**src/rtl/pipeline_debug_controller.sv**
```systemverilog
// pipeline_debug_controller
// Host-link sequencer for the 5-stage MIPS pipeline: loads instruction words
// from the rx byte stream, runs or single-steps the pipeline through its
// global enable, then streams PC, cycle count and the register file back
// over tx, least-significant byte first.
// Optional macro DEBUG_ABORT_EN: an 'A' byte received during RUN stops the
// pipeline and starts the dump, exactly as a halt would.
module pipeline_debug_controller #(
    parameter int N_BITS         = 32,
    parameter int N_REG_BITS     = 5,
    parameter int IMEM_ADDR_BITS = 8
) (
    input  logic                      i_clk,
    input  logic                      i_reset,
    input  logic [7:0]                i_rx_data,
    input  logic                      i_rx_valid,
    output logic [7:0]                o_tx_data,
    output logic                      o_tx_valid,
    input  logic                      i_tx_ready,
    output logic                      o_imem_we,
    output logic [IMEM_ADDR_BITS-1:0] o_imem_addr,
    output logic [N_BITS-1:0]         o_imem_data,
    output logic                      o_pipe_enable,
    input  logic                      i_halt,
    input  logic [N_BITS-1:0]         i_pc,
    output logic [N_REG_BITS-1:0]     o_reg_addr,
    input  logic [N_BITS-1:0]         i_reg_data,
    output logic                      o_busy
);

    localparam int BYTES   = N_BITS / 8;
    localparam int BIDX_W  = (BYTES > 1) ? $clog2(BYTES) : 1;
    localparam int N_WORDS = 2 + (1 << N_REG_BITS);   // PC, cycles, registers
    localparam int WIDX_W  = N_REG_BITS + 2;
    localparam int CNT_W   = 9;                        // word count 1..256

    localparam logic [7:0] CMD_LOAD  = 8'h4C;
    localparam logic [7:0] CMD_RUN   = 8'h43;
    localparam logic [7:0] CMD_STEP  = 8'h53;
    localparam logic [7:0] CMD_ABORT = 8'h41;

    typedef enum logic [2:0] {
        S_IDLE,
        S_LOAD_CNT,
        S_LOAD,
        S_RUN,
        S_STEP,
        S_DUMP
    } state_t;

    state_t                    r_state;
    state_t                    w_state_nxt;

    logic [7:0]                r_tx_data;
    logic                      r_tx_valid;
    logic                      r_imem_we;
    logic [IMEM_ADDR_BITS-1:0] r_imem_addr;
    logic [N_BITS-1:0]         r_imem_data;
    logic                      r_pipe_en;
    logic [N_REG_BITS-1:0]     r_reg_addr;
    logic                      r_busy;

    logic [N_BITS-1:0]         r_cycle;      // enabled-cycle counter
    logic [IMEM_ADDR_BITS-1:0] r_waddr;      // next instruction word to write
    logic [CNT_W-1:0]          r_words_left;
    logic [BIDX_W-1:0]         r_byte_idx;   // byte position within load word
    logic [N_BITS-1:0]         r_asm;        // load word being assembled
    logic [N_BITS-1:0]         r_pc;         // PC captured on dump entry
    logic [WIDX_W-1:0]         r_dump_word;
    logic [BIDX_W-1:0]         r_dump_byte;
    logic [N_BITS-1:0]         r_shift;      // remaining bytes of dump word

    logic                      w_abort;
    logic                      w_load_last_byte;
    logic                      w_dump_last;
    logic                      w_tx_xfer;
    logic [N_BITS-1:0]         w_word_sel;
    logic [N_BITS-1:0]         w_load_word;

`ifdef DEBUG_ABORT_EN
    assign w_abort = (r_state == S_RUN) && i_rx_valid && (i_rx_data == CMD_ABORT);
`else
    assign w_abort = 1'b0;
`endif

    assign w_load_last_byte = (r_byte_idx == BIDX_W'(BYTES - 1));
    assign w_dump_last      = (r_dump_word == WIDX_W'(N_WORDS - 1)) &&
                              (r_dump_byte == BIDX_W'(BYTES - 1));
    assign w_tx_xfer        = r_tx_valid && i_tx_ready;
    assign w_load_word      = {i_rx_data, r_asm[N_BITS-1:8]};

    // Source of the dump word whose first byte is about to be presented
    always_comb begin
        w_word_sel = i_reg_data;
        if (r_dump_word == WIDX_W'(0))
            w_word_sel = r_pc;
        else if (r_dump_word == WIDX_W'(1))
            w_word_sel = r_cycle;
    end

    // Next-state decode
    always_comb begin
        w_state_nxt = r_state;
        case (r_state)
            S_IDLE: begin
                if (i_rx_valid) begin
                    if (i_rx_data == CMD_LOAD)      w_state_nxt = S_LOAD_CNT;
                    else if (i_rx_data == CMD_RUN)  w_state_nxt = S_RUN;
                    else if (i_rx_data == CMD_STEP) w_state_nxt = S_STEP;
                end
            end
            S_LOAD_CNT: if (i_rx_valid) w_state_nxt = S_LOAD;
            S_LOAD: begin
                if (i_rx_valid && w_load_last_byte && (r_words_left == CNT_W'(1)))
                    w_state_nxt = S_IDLE;
            end
            S_RUN:  if (i_halt || w_abort) w_state_nxt = S_DUMP;
            S_STEP: w_state_nxt = S_DUMP;
            S_DUMP: if (w_tx_xfer && w_dump_last) w_state_nxt = S_IDLE;
            default: w_state_nxt = S_IDLE;
        endcase
    end

    // State register
    always_ff @(posedge i_clk or posedge i_reset) begin
        if (i_reset) r_state <= S_IDLE;
        else         r_state <= w_state_nxt;
    end

    // Datapath and registered outputs
    always_ff @(posedge i_clk or posedge i_reset) begin
        if (i_reset) begin
            r_tx_data    <= '0;
            r_tx_valid   <= 1'b0;
            r_imem_we    <= 1'b0;
            r_imem_addr  <= '0;
            r_imem_data  <= '0;
            r_pipe_en    <= 1'b0;
            r_reg_addr   <= '0;
            r_busy       <= 1'b0;
            r_cycle      <= '0;
            r_waddr      <= '0;
            r_words_left <= '0;
            r_byte_idx   <= '0;
            r_asm        <= '0;
            r_pc         <= '0;
            r_dump_word  <= '0;
            r_dump_byte  <= '0;
            r_shift      <= '0;
        end else begin
            r_imem_we <= 1'b0;
            r_busy    <= (w_state_nxt != S_IDLE);
            if (r_pipe_en)
                r_cycle <= r_cycle + N_BITS'(1);

            case (r_state)
                S_IDLE: begin
                    if (i_rx_valid && (i_rx_data == CMD_RUN || i_rx_data == CMD_STEP))
                        r_pipe_en <= 1'b1;
                end
                S_LOAD_CNT: begin
                    if (i_rx_valid) begin
                        r_words_left <= (i_rx_data == 8'h00) ? CNT_W'(256)
                                                             : CNT_W'(i_rx_data);
                        r_cycle      <= '0;
                        r_waddr      <= '0;
                        r_byte_idx   <= '0;
                    end
                end
                S_LOAD: begin
                    if (i_rx_valid) begin
                        r_asm      <= w_load_word;
                        r_byte_idx <= r_byte_idx + BIDX_W'(1);
                        if (w_load_last_byte) begin
                            r_imem_we    <= 1'b1;
                            r_imem_addr  <= r_waddr;
                            r_imem_data  <= w_load_word;
                            r_waddr      <= r_waddr + IMEM_ADDR_BITS'(1);
                            r_words_left <= r_words_left - CNT_W'(1);
                        end
                    end
                end
                S_RUN, S_STEP: begin
                    if (w_state_nxt == S_DUMP) begin
                        r_pipe_en   <= 1'b0;
                        r_pc        <= i_pc;
                        r_dump_word <= '0;
                        r_dump_byte <= '0;
                        r_reg_addr  <= '0;
                        r_tx_valid  <= 1'b0;
                    end
                end
                S_DUMP: begin
                    if (!r_tx_valid) begin
                        // Present the next byte; a new word is sampled on its first byte
                        r_tx_valid <= 1'b1;
                        if (r_dump_byte == BIDX_W'(0)) begin
                            r_tx_data <= w_word_sel[7:0];
                            r_shift   <= w_word_sel >> 8;
                        end else begin
                            r_tx_data <= r_shift[7:0];
                            r_shift   <= r_shift >> 8;
                        end
                    end else if (i_tx_ready) begin
                        r_tx_valid <= 1'b0;
                        if (r_dump_byte == BIDX_W'(BYTES - 1)) begin
                            r_dump_byte <= '0;
                            r_dump_word <= r_dump_word + WIDX_W'(1);
                            // Word w+1 holds register w-1; settle the address early
                            if (r_dump_word != WIDX_W'(0))
                                r_reg_addr <= N_REG_BITS'(r_dump_word - WIDX_W'(1));
                        end else begin
                            r_dump_byte <= r_dump_byte + BIDX_W'(1);
                        end
                    end
                end
                default: ;
            endcase
        end
    end

    assign o_tx_data     = r_tx_data;
    assign o_tx_valid    = r_tx_valid;
    assign o_imem_we     = r_imem_we;
    assign o_imem_addr   = r_imem_addr;
    assign o_imem_data   = r_imem_data;
    assign o_pipe_enable = r_pipe_en;
    assign o_reg_addr    = r_reg_addr;
    assign o_busy        = r_busy;

endmodule
```
**config.mk**
```make
export PLATFORM = ihp-sg13g2
export DESIGN_NAME = pipeline_debug_controller
export DESIGN_NICKNAME = d
export VERILOG_FILES = /design/src/rtl/pipeline_debug_controller.sv
export SDC_FILE = /design/constraint.sdc
export NUM_CORES = 1
export LEC_CHECK = 0
export ABC_CLOCK_PERIOD_IN_PS = 10800
export BUFFER_PORTS_ARGS = -buffer_cell sg13g2_buf_2
export CORE_MARGIN = 20
export CORE_UTILIZATION = 40
export CTS_BUF_LIST = sg13g2_buf_8
export CTS_CLUSTER_DIAMETER = 120
export CTS_CLUSTER_SIZE = 5
export DETAILED_ROUTE_END_ITERATION = 10
export HOLD_SLACK_MARGIN = 0.05
export SLEW_MARGIN = 20
export SYNTH_ARGS = -nofsm -noshare
export SYNTH_HDL_FRONTEND = slang
export SYNTH_SLANG_ARGS = --single-unit
```
**constraint.sdc**
```tcl
create_clock -name i_clk -period 10.8 [get_ports i_clk]
set_input_delay 2.7 -clock i_clk [delete_from_list [all_inputs] [get_ports i_clk]]
set_output_delay 2.7 -clock i_clk [all_outputs]
set_load 0.02 [all_outputs]
```
Word-level counts from Yosys, hierarchy flattened

Index checks and enable logic that the tools add are counted.
W data, S select, Z words.

Multiplexer cells: 53
Reduce and logical (&&, ||, !) cells: 28
Add/subtract/negate cells: 7
Magnitude comparators: 0
Eq/ne operators: 23
Multipliers: 0
Divide/modulo/power cells: 0
Shift-type cells: 0
Bitwise gates (word level): 1

Operator list:

| kind                    | number |
|---|---|
| $mux W32                | 5 |
| $mux W9                 | 4 |
| $add A32 B1 Y32 const B | 1 |
| $mux W8                 | 4 |
| $mux W7                 | 4 |
| $mux W5                 | 5 |
| $eq A8 B7 Y1 const B    | 3 |
| $mux W24                | 1 |
| $mux W3                 | 8 |
| $ne A2 B2 Y1 const B    | 9 |
| $pmux W3 S6             | 1 |
| $pmux W9 S2             | 1 |
| $pmux W8 S2             | 1 |
| $pmux W7 S2             | 1 |
| $mux W2                 | 6 |
| $pmux W5 S2             | 1 |
| $eq A3 B3 Y1 const B    | 3 |
| $eq A9 B1 Y1 const B    | 1 |
| $reduce_and A3 Y1       | 3 |
| $sub A9 B1 Y9 const B   | 1 |
| $add A8 B1 Y8 const B   | 1 |
| $logic_not A8 Y1        | 1 |
| $pmux W2 S2             | 2 |
| $reduce_and A2 Y1       | 4 |
| 23 further kinds        | 41 |

Flip-flop bits (word level): 216
Input bits: 77
Latch bits: 0
Memories kept: 0
ROM bits: 0
Bits in writable memories: 0
Output and inout port bits: 57

Depth between registers and ports, before layout

Gate-level depths: netlist of run 1.

Depth in word-level cells: 9
Mapped depth: 9
Mapped depth without buffers: 5

Least setup slack after synthesis of run 1

OpenSTA, ideal clock, no wires.

Path kind: input to register
Start: in i_rx_valid
End: reg r_imem_data[10] (netlist: o_imem_data[10])
Required time: 10.678 ns
Data arrival time: 3.499 ns
Cell stages on the path: 6
Buffers on the path: 3
Slack: 7.179 ns
Setup time: 0.122 ns
Path through: buf_1 nand2b_1 nor3_1 buf_2 buf_2 mux2_1

Cells in the longest elaborated chain, start to end: 1

RTL lines:

| what                               | line | source |
|---|---|---|
| start, declared                    | 16   | `input logic i_rx_valid,` |
| $reduce_and A3 Y1 (no source line) | -    |  |
| end signal, assigned               | 177  | `r_imem_data <= w_load_word;` |
| end, declared                      | 58   | `logic [N_BITS-1:0] r_imem_data;` |

Every way passes these cells.
A chain may end at the register's enable or synchronous reset.

Final worst setup path of run 1

Start: in i_rx_valid
End: reg r_imem_data[1] (netlist: o_imem_data[1])

The elaborated chain is that of the path after synthesis.

==> results of run 1 <==
## sequential cells by signal, indices dropped and copies added, names as in the netlist
| register | cells |
|---|---|
| o_imem_data | 32 |
| r_cycle | 32 |
| r_pc | 32 |
| r_asm | 24 |
| r_shift | 24 |
| r_words_left | 9 |
| o_imem_addr | 8 |
| o_tx_data | 8 |
| r_waddr | 8 |
| r_dump_word | 7 |
| o_reg_addr | 5 |
| r_state | 3 |
| r_byte_idx | 2 |
| r_dump_byte | 2 |
| o_busy | 1 |
| o_imem_we | 1 |
| o_pipe_enable | 1 |
| o_tx_valid | 1 |
## metal layers
| layer | vias to the layer above | track usage | part of all wire |
|---|---|---|---|
| Metal1 | 3829 | - | - |
| Metal2 | 3291 | 0.163 | 0.51 |
| Metal3 | 72 | 0.122 | 0.47 |
| Metal4 | 0 | 0 | 0.012 |
| Metal5 | - | 0 | 0 |
## metrics by stage
| stage | instances | util |
|---|---|---|
| floorplan | 940 | - |
| global placement | 1087 | 0.429 |
| detailed placement | 1087 | 0.429 |
| CTS | 1144 | 0.456 |
| global route | 1144 | 0.456 |
| finish | 1144 | 0.456 |
## path summary, 6_finish.rpt
path                       slack, ps  cells past startpoint                       start                    endpoint
setup / recovery                6750                      7                  i_rx_valid  o_imem_data[1]$_DFFE_PP0P_
hold / removal                   280                      2   o_reg_addr[2]$_DFFE_PP0P_   o_reg_addr[2]$_DFFE_PP0P_
setup reg to reg                8700                      9  r_dump_word[2]$_DFFE_PP0P_      r_shift[2]$_DFFE_PP0P_
hold reg to reg                  280                      2   o_reg_addr[2]$_DFFE_PP0P_   o_reg_addr[2]$_DFFE_PP0P_
max in group asynchronous       7090                      6                     i_reset  r_dump_word[3]$_DFFE_PP0P_
min in group asynchronous       2730                      2                     i_reset       r_asm[14]$_DFFE_PP0P_
## worst max-delay path: stages
cell and delay (ps):
buf_2 100, nand2b_1 80, nor3_1 410, buf_1 280, buf_1 200, buf_1 240, mux2_1 210
## cell families (layout without fill, tap and decap cells)
kind of cell / Yosys count / after routing / synth area share
AO/OA/AOI/OAI: 179 / 179 / 0.0951
multiplexers: 98 / 98 / 0.0988
buffers and inverters: 136 / 340 / 0.0736
XOR/XNOR: 31 / 31 / 0.0250
AND/OR/NAND/NOR: 296 / 296 / 0.163
flip-flops: 200 / 200 / 0.545
## cell usage in the layout (no fill, tap or decap), types with 2 or more instances in the layout
master | Yosys | final
a21oi_1 | 55 | 55
nor2b_1 | 4 | 4
xnor2_1 | 21 | 21
xor2_1 | 10 | 10
nand2b_1 | 10 | 10
or3_2 | 2 | 2
inv_1 | 51 | 59
and4_1 | 5 | 5
nor4_2 | 9 | 9
buf_1 | 28 | 99
nor4_1 | 14 | 14
o21ai_1 | 86 | 86
or2_1 | 11 | 11
nand3b_1 | 5 | 5
nand3_1 | 15 | 15
nand4_1 | 15 | 15
nor2_2 | 14 | 14
or4_1 | 6 | 6
nand2_1 | 32 | 32
a21o_1 | 9 | 9
buf_2 | 26 | 133
a22oi_1 | 28 | 28
buf_8 | 14 | 49
nor3_2 | 2 | 2
dfrbpq_1 | 200 | 200
nor2_1 | 66 | 66
nor3_1 | 45 | 45
or3_1 | 32 | 32
mux2_1 | 98 | 98
and2_1 | 7 | 7
## layout make-up
cell class / instances / area [sq um]
fillers: 2562 / 23900
clock inverters: 8 / 43.5
clock buffers: 49 / 1160
repair buffers: 232 / 1930
inverters: 51 / 278
flip-flops and latches: 200 / 9800
multi-input cells: 604 / 6870
## power breakdown
group	total, W	internal (W)	switching, W
Sequential	0.00154	0.00140	0.000140
Clock	0.000542	0.000335	0.000205
Combinational	0.000591	0.000289	0.000302
==> out/metrics.yaml, run 1 <==
yosys:
  synthesis.area_sq_mm: 0.0180
  ys_seq_area_frac: 0.545
  ys_ff_latch: 200
  syn_inst: 940
  synthTopCellsByCount: "dfrbpq_1, mux2_1, o21ai_1, nor2_1, a21oi_1"
  avgSynthCellArea_sq_um: 19.1
  ys_dominant_reg_cell: "dfrbpq_1"
  synth_top_area_share: 0.545
  synth_nets: 1017
  yosys_warnings: 1
  synthTopCellsByArea: "dfrbpq_1, mux2_1, o21ai_1"
  synthDistinctLibCells: 36
  yosysTopAreaCell: "dfrbpq_1"
  synth_most_common_cell: "dfrbpq_1"
timing:
  fin_setup_tns_ps: 0
  fmax_ghz: 0.247
  drv_fanout: 1
  fin_skew_ps: 13.8
  setup_ws_ps: 6750
  hold_slack_ps: 285
  worstMarginPinSlew_ps: 506
  finalSetupViolations: 0
  rsz0062_at_grt: "false"
  fin_crit_ps: 4050
  finalMaxSlewViolations: 0
  relSlewSlack: 0.798
  hold_viol_final: 0
  layout_worst_path_cycle_share: 0.375
outcome:
  status: "finished with violations"
  violations: "max-fanout violations"
global_route:
  grt_max_degree: 17
  grt_pass1_wl_microns: 52800
  grt_antenna_before_repair: 0
  grt_overflow: 0
  grt_use_total: 0.0701
  grt_pass1_vias: 7829
route:
  drc_errors: 0
  wl_metal2_microns: 17400
  vias_per_cell: 6.29
  wl_metal4_microns: 393
  first_iter_violations: 329
  wirelength_microns: 33900
  wire_per_inst_microns: 29.7
  final_antenna_net_count: 0
  route.metal3.wl_microns: 16100
  dr.pass1.iters: 4
  vias: 7192
placement:
  numPortBuffers: 133
  placed_area_sq_mm: 0.0189
  gp_congestion: 0.518
  pre_cts_ws_ps: 6470
  dp_hpwl_microns: 26200
clock_network:
  cts_buffers: 49
  ctsHoldBuffers: 0
  clk_pin_slew_ps: 30
  clock-sinks: 200
  cts.path.max_buffers: 3
  post_cts_resized: 0
  htree_levels: 5
  cts-root-buf: "buf_8"
  cts_tree: "done"
  postCtsSetupRepairBufs: 0
  clkLatencyLatePin_ps: 310
finish:
  layout-drive-gt1-share: 0.184
  stdcell_area_sq_mm: 0.0201
  diodes: 0
  nNetsFinal: 1215
  syn2layout_area_growth_pct: 11.5
power:
  power.leakage_nw: 1610
  p_per_area_mw_per_mm2: 133
  finalPower_w: 0.00267
  ir_drop_uv: 1730
worst_setup_path:
  cp.required_ps: 10980
  path_class: "primary input to register"
  worst_setup_path_start_kind: "primary input"
  cp-end-kind: "register"
  crit_fanout: 8
  worstPathArrival_ps: 4230
floorplan:
  fp.dieH_microns: 252
  initial_core_util: 0.409
  rows: 55
  die-width_microns: 252
  dieArea_sq_mm: 0.0636
  nWellTaps: 0
  io_pins: 134
  coreArea_sq_mm: 0.0440
run:
  cap_violations: 0
hold_path:
  hold_class: "register to register"
Note: power is estimated with default switching activity, not from simulation.
==> run 2: changes to the inputs <==
ABC_CLOCK_PERIOD_IN_PS = 4200   (was 10800)
clock period = 4.2 ns   (was 10.8 ns; I/O delays follow)
==> run 2 against run 1 <==
Net effect: the flow still finishes with violations (max-fanout violations); sequential power grew to 2.6 times the previous value; worst hold slack gained 3.5 ps; critical endpoint is now o_imem_data[8]$_DFFE_PP0P_; utilization is essentially flat; non-clock buffer count grew 2; critical path type unchanged; sequential share of layout area is essentially flat; routed wire length grew 0.33%; highest routed layer unchanged; first-iteration DRC count grew 0.91%.
==> out/metrics.yaml, run 2 (synthesis gave the netlist of run 1 again) <==
outcome:
  status: "finished with violations"
  violations: "max-fanout violations"
floorplan:
  fp.dieH_microns: 252  # unchanged
  nWellTaps: 0  # unchanged
  rows: 55  # unchanged
  initial_core_util: 0.409  # unchanged
  die-width_microns: 252  # unchanged
  dieArea_sq_mm: 0.0636  # unchanged
  io_pins: 134  # unchanged
  coreArea_sq_mm: 0.0440  # unchanged
route:
  first_iter_violations: 332  # +0.91%
  final_antenna_net_count: 0  # unchanged
  wirelength_microns: 34000  # +0.33%
  wire_per_inst_microns: 29.7  # +0.16%
  vias_per_cell: 6.33  # +0.76%
  drc_errors: 0  # unchanged
  dr.pass1.iters: 4  # unchanged
  vias: 7259  # +0.93%
power:
  p_seq_frac: 0.575  # about the same
  p_sw_w: 0.00169  # +160%
  p_sw_frac: 0.245  # +0.00301
  power_frac_clock: 0.203  # about the same
  combinationalPowerShare: 0.222  # about the same
  finalPower_w: 0.00689  # +160%
  power.leakage_nw: 1610  # -0.30%
  p_per_area_mw_per_mm2: 343  # +160%
  ir_drop_uv: 6450  # +270%
  p_int_w: 0.00520  # +160%
run:
  cap_violations: 0  # unchanged
clock_network:
  cts-root-buf: "buf_8"
  cts.path.max_buffers: 3  # unchanged
  post_cts_resized: 0  # unchanged
  postCtsSetupRepairBufs: 0  # unchanged
  cts_tree: "done"
  clk_pin_slew_ps: 30  # about the same
  cts_buffers: 49  # unchanged
  clkLatencyLatePin_ps: 310  # about the same
  htree_levels: 5  # unchanged
  clock-sinks: 200  # unchanged
  ctsHoldBuffers: 0  # unchanged
finish:
  final_common_cell: "dfrbpq_1"
  utilization: 0.456  # about the same
  nNetsFinal: 1217  # +0.16%
  diodes: 0  # unchanged
  layout-drive-gt1-share: 0.185  # +0.00142
  syn2layout_area_growth_pct: 11.6  # about the same
  final_cell_mix: "dfrbpq_1, buf_2, buf_1"
worst_setup_path:
  critPathMaxStageDelay_ps: 310  # -100 ps
  cp_num_buf_inv: 4  # unchanged
  cp-end-kind: "register"
  worst_setup_path_start_kind: "primary input"
  path_class: "primary input to register"
  worstPathArrival_ps: 2450  # -1780 ps
  critPathMostFrequentCell: "buf_1"
  path_cells: "buf_2, nand2b_1, nor3_1, buf_1, buf_1, buf_1, mux2_1"
  cp.required_ps: 4390  # -6590 ps
  cp_slowest_cell: "nor3_1"
  crit_fanout: 8  # unchanged
  critPathTopFamily: "buffers and inverters"
global_route:
  grt_pass1_vias: 7749  # -1.0%
  grt_antenna_before_repair: 0  # unchanged
  grt_pass1_wl_microns: 52600  # -0.44%
  grt_use_total: 0.0697  # -0.000403
  grt_overflow: 0  # unchanged
  grt_max_degree: 17  # unchanged
timing:
  layout_worst_path_cycle_share: 0.538
  finalMaxSlewViolations: 0  # unchanged
  finalSetupViolations: 0  # unchanged
  fmax_ghz: 0.443
  setup_ws_ps: 1940  # -4810 ps
  hold_viol_final: 0  # unchanged
  rsz0062_at_grt: "false"
  fin_setup_tns_ps: 0  # unchanged
  relSlewSlack: 0.828  # +0.0300
  drv_fanout: 1  # unchanged
  fin_crit_ps: 2260
  worstMarginPinSlew_ps: 431  # -75.1 ps
  fin_skew_ps: 13.3  # -0.448 ps
placement:
  dp_hpwl_microns: 26300  # +0.31%
  pre_cts_ws_ps: 1650  # -4820 ps
  numPortBuffers: 133  # unchanged
  gp_congestion: 0.517  # -0.15%
hold_path:
  hold_class: "register to register"
-- run 2: cell count changes in the layout (fill, tap and decap cells not counted), sizes merged --
cell	change
buf	+2
-- run 2: area by class of cell --
cell class              instances  area, sq um
clock inverters                 8         43.5
inverters                      51          279
multi-input cells             604         6870
fillers                      2567        23900
clock buffers                  49         1160
flip-flops and latches        200         9800
repair buffers                234         1940
-- run 2: worst paths after layout --
| kind | start | slack [ps] | endpoint | depth (start not counted) |
|---|---|---|---|---|
| max | i_rx_valid | 1940 | o_imem_data[8]$_DFFE_PP0P_ | 7 |
| min | o_reg_addr[3]$_DFFE_PP0P_ | 290 | o_reg_addr[3]$_DFFE_PP0P_ | 2 |
| max reg2reg | r_state[2]$_DFF_PP0_ | 2170 | o_tx_data[4]$_DFFE_PP0P_ | 10 |
| min reg2reg | o_reg_addr[3]$_DFFE_PP0P_ | 290 | o_reg_addr[3]$_DFFE_PP0P_ | 2 |
| max in group asynchronous | i_reset | 2220 | r_cycle[10]$_DFF_PP0_ | 6 |
| min in group asynchronous | i_reset | 990 | r_asm[8]$_DFFE_PP0P_ | 2 |
-- run 2: worst register-to-register path: cells and delay by family (launching register included) --
family                 cells  stage delay, ps
buffers and inverters      6             850
AND/OR/NAND/NOR            2             610
AO/OA/AOI/OAI              2             170
flip-flops                 1             270
-- run 2: metal layers --
metal	vias to the layer above	wire length (microns)	track usage
Metal1	3835	-	-
Metal2	3338	17600	0.165
Metal3	86	15900	0.118
Metal4	0	490	0
Metal5	-	0	0
-- run 2: power groups by stage --
stage,clock [W],combinational [W],sequential (W)
floorplan,0,0.00115,0.00393
global placement,0,0.00150,0.00398
detailed placement,0,0.00152,0.00398
CTS,0.00141,0.00154,0.00396
global route,0.00148,0.00168,0.00403
finish,0.00140,0.00153,0.00396
-- run 2: per-stage QoR --
stage	hold slack [ps]	std cells	area, sq um
6_report	288	1146	20100
5_1_grt	312	1146	20100
4_1_cts	286	1146	20100
3_5_place_dp	276	1089	18900
3_3_place_gp	279	1089	18900
2_1_floorplan	269	940	18000
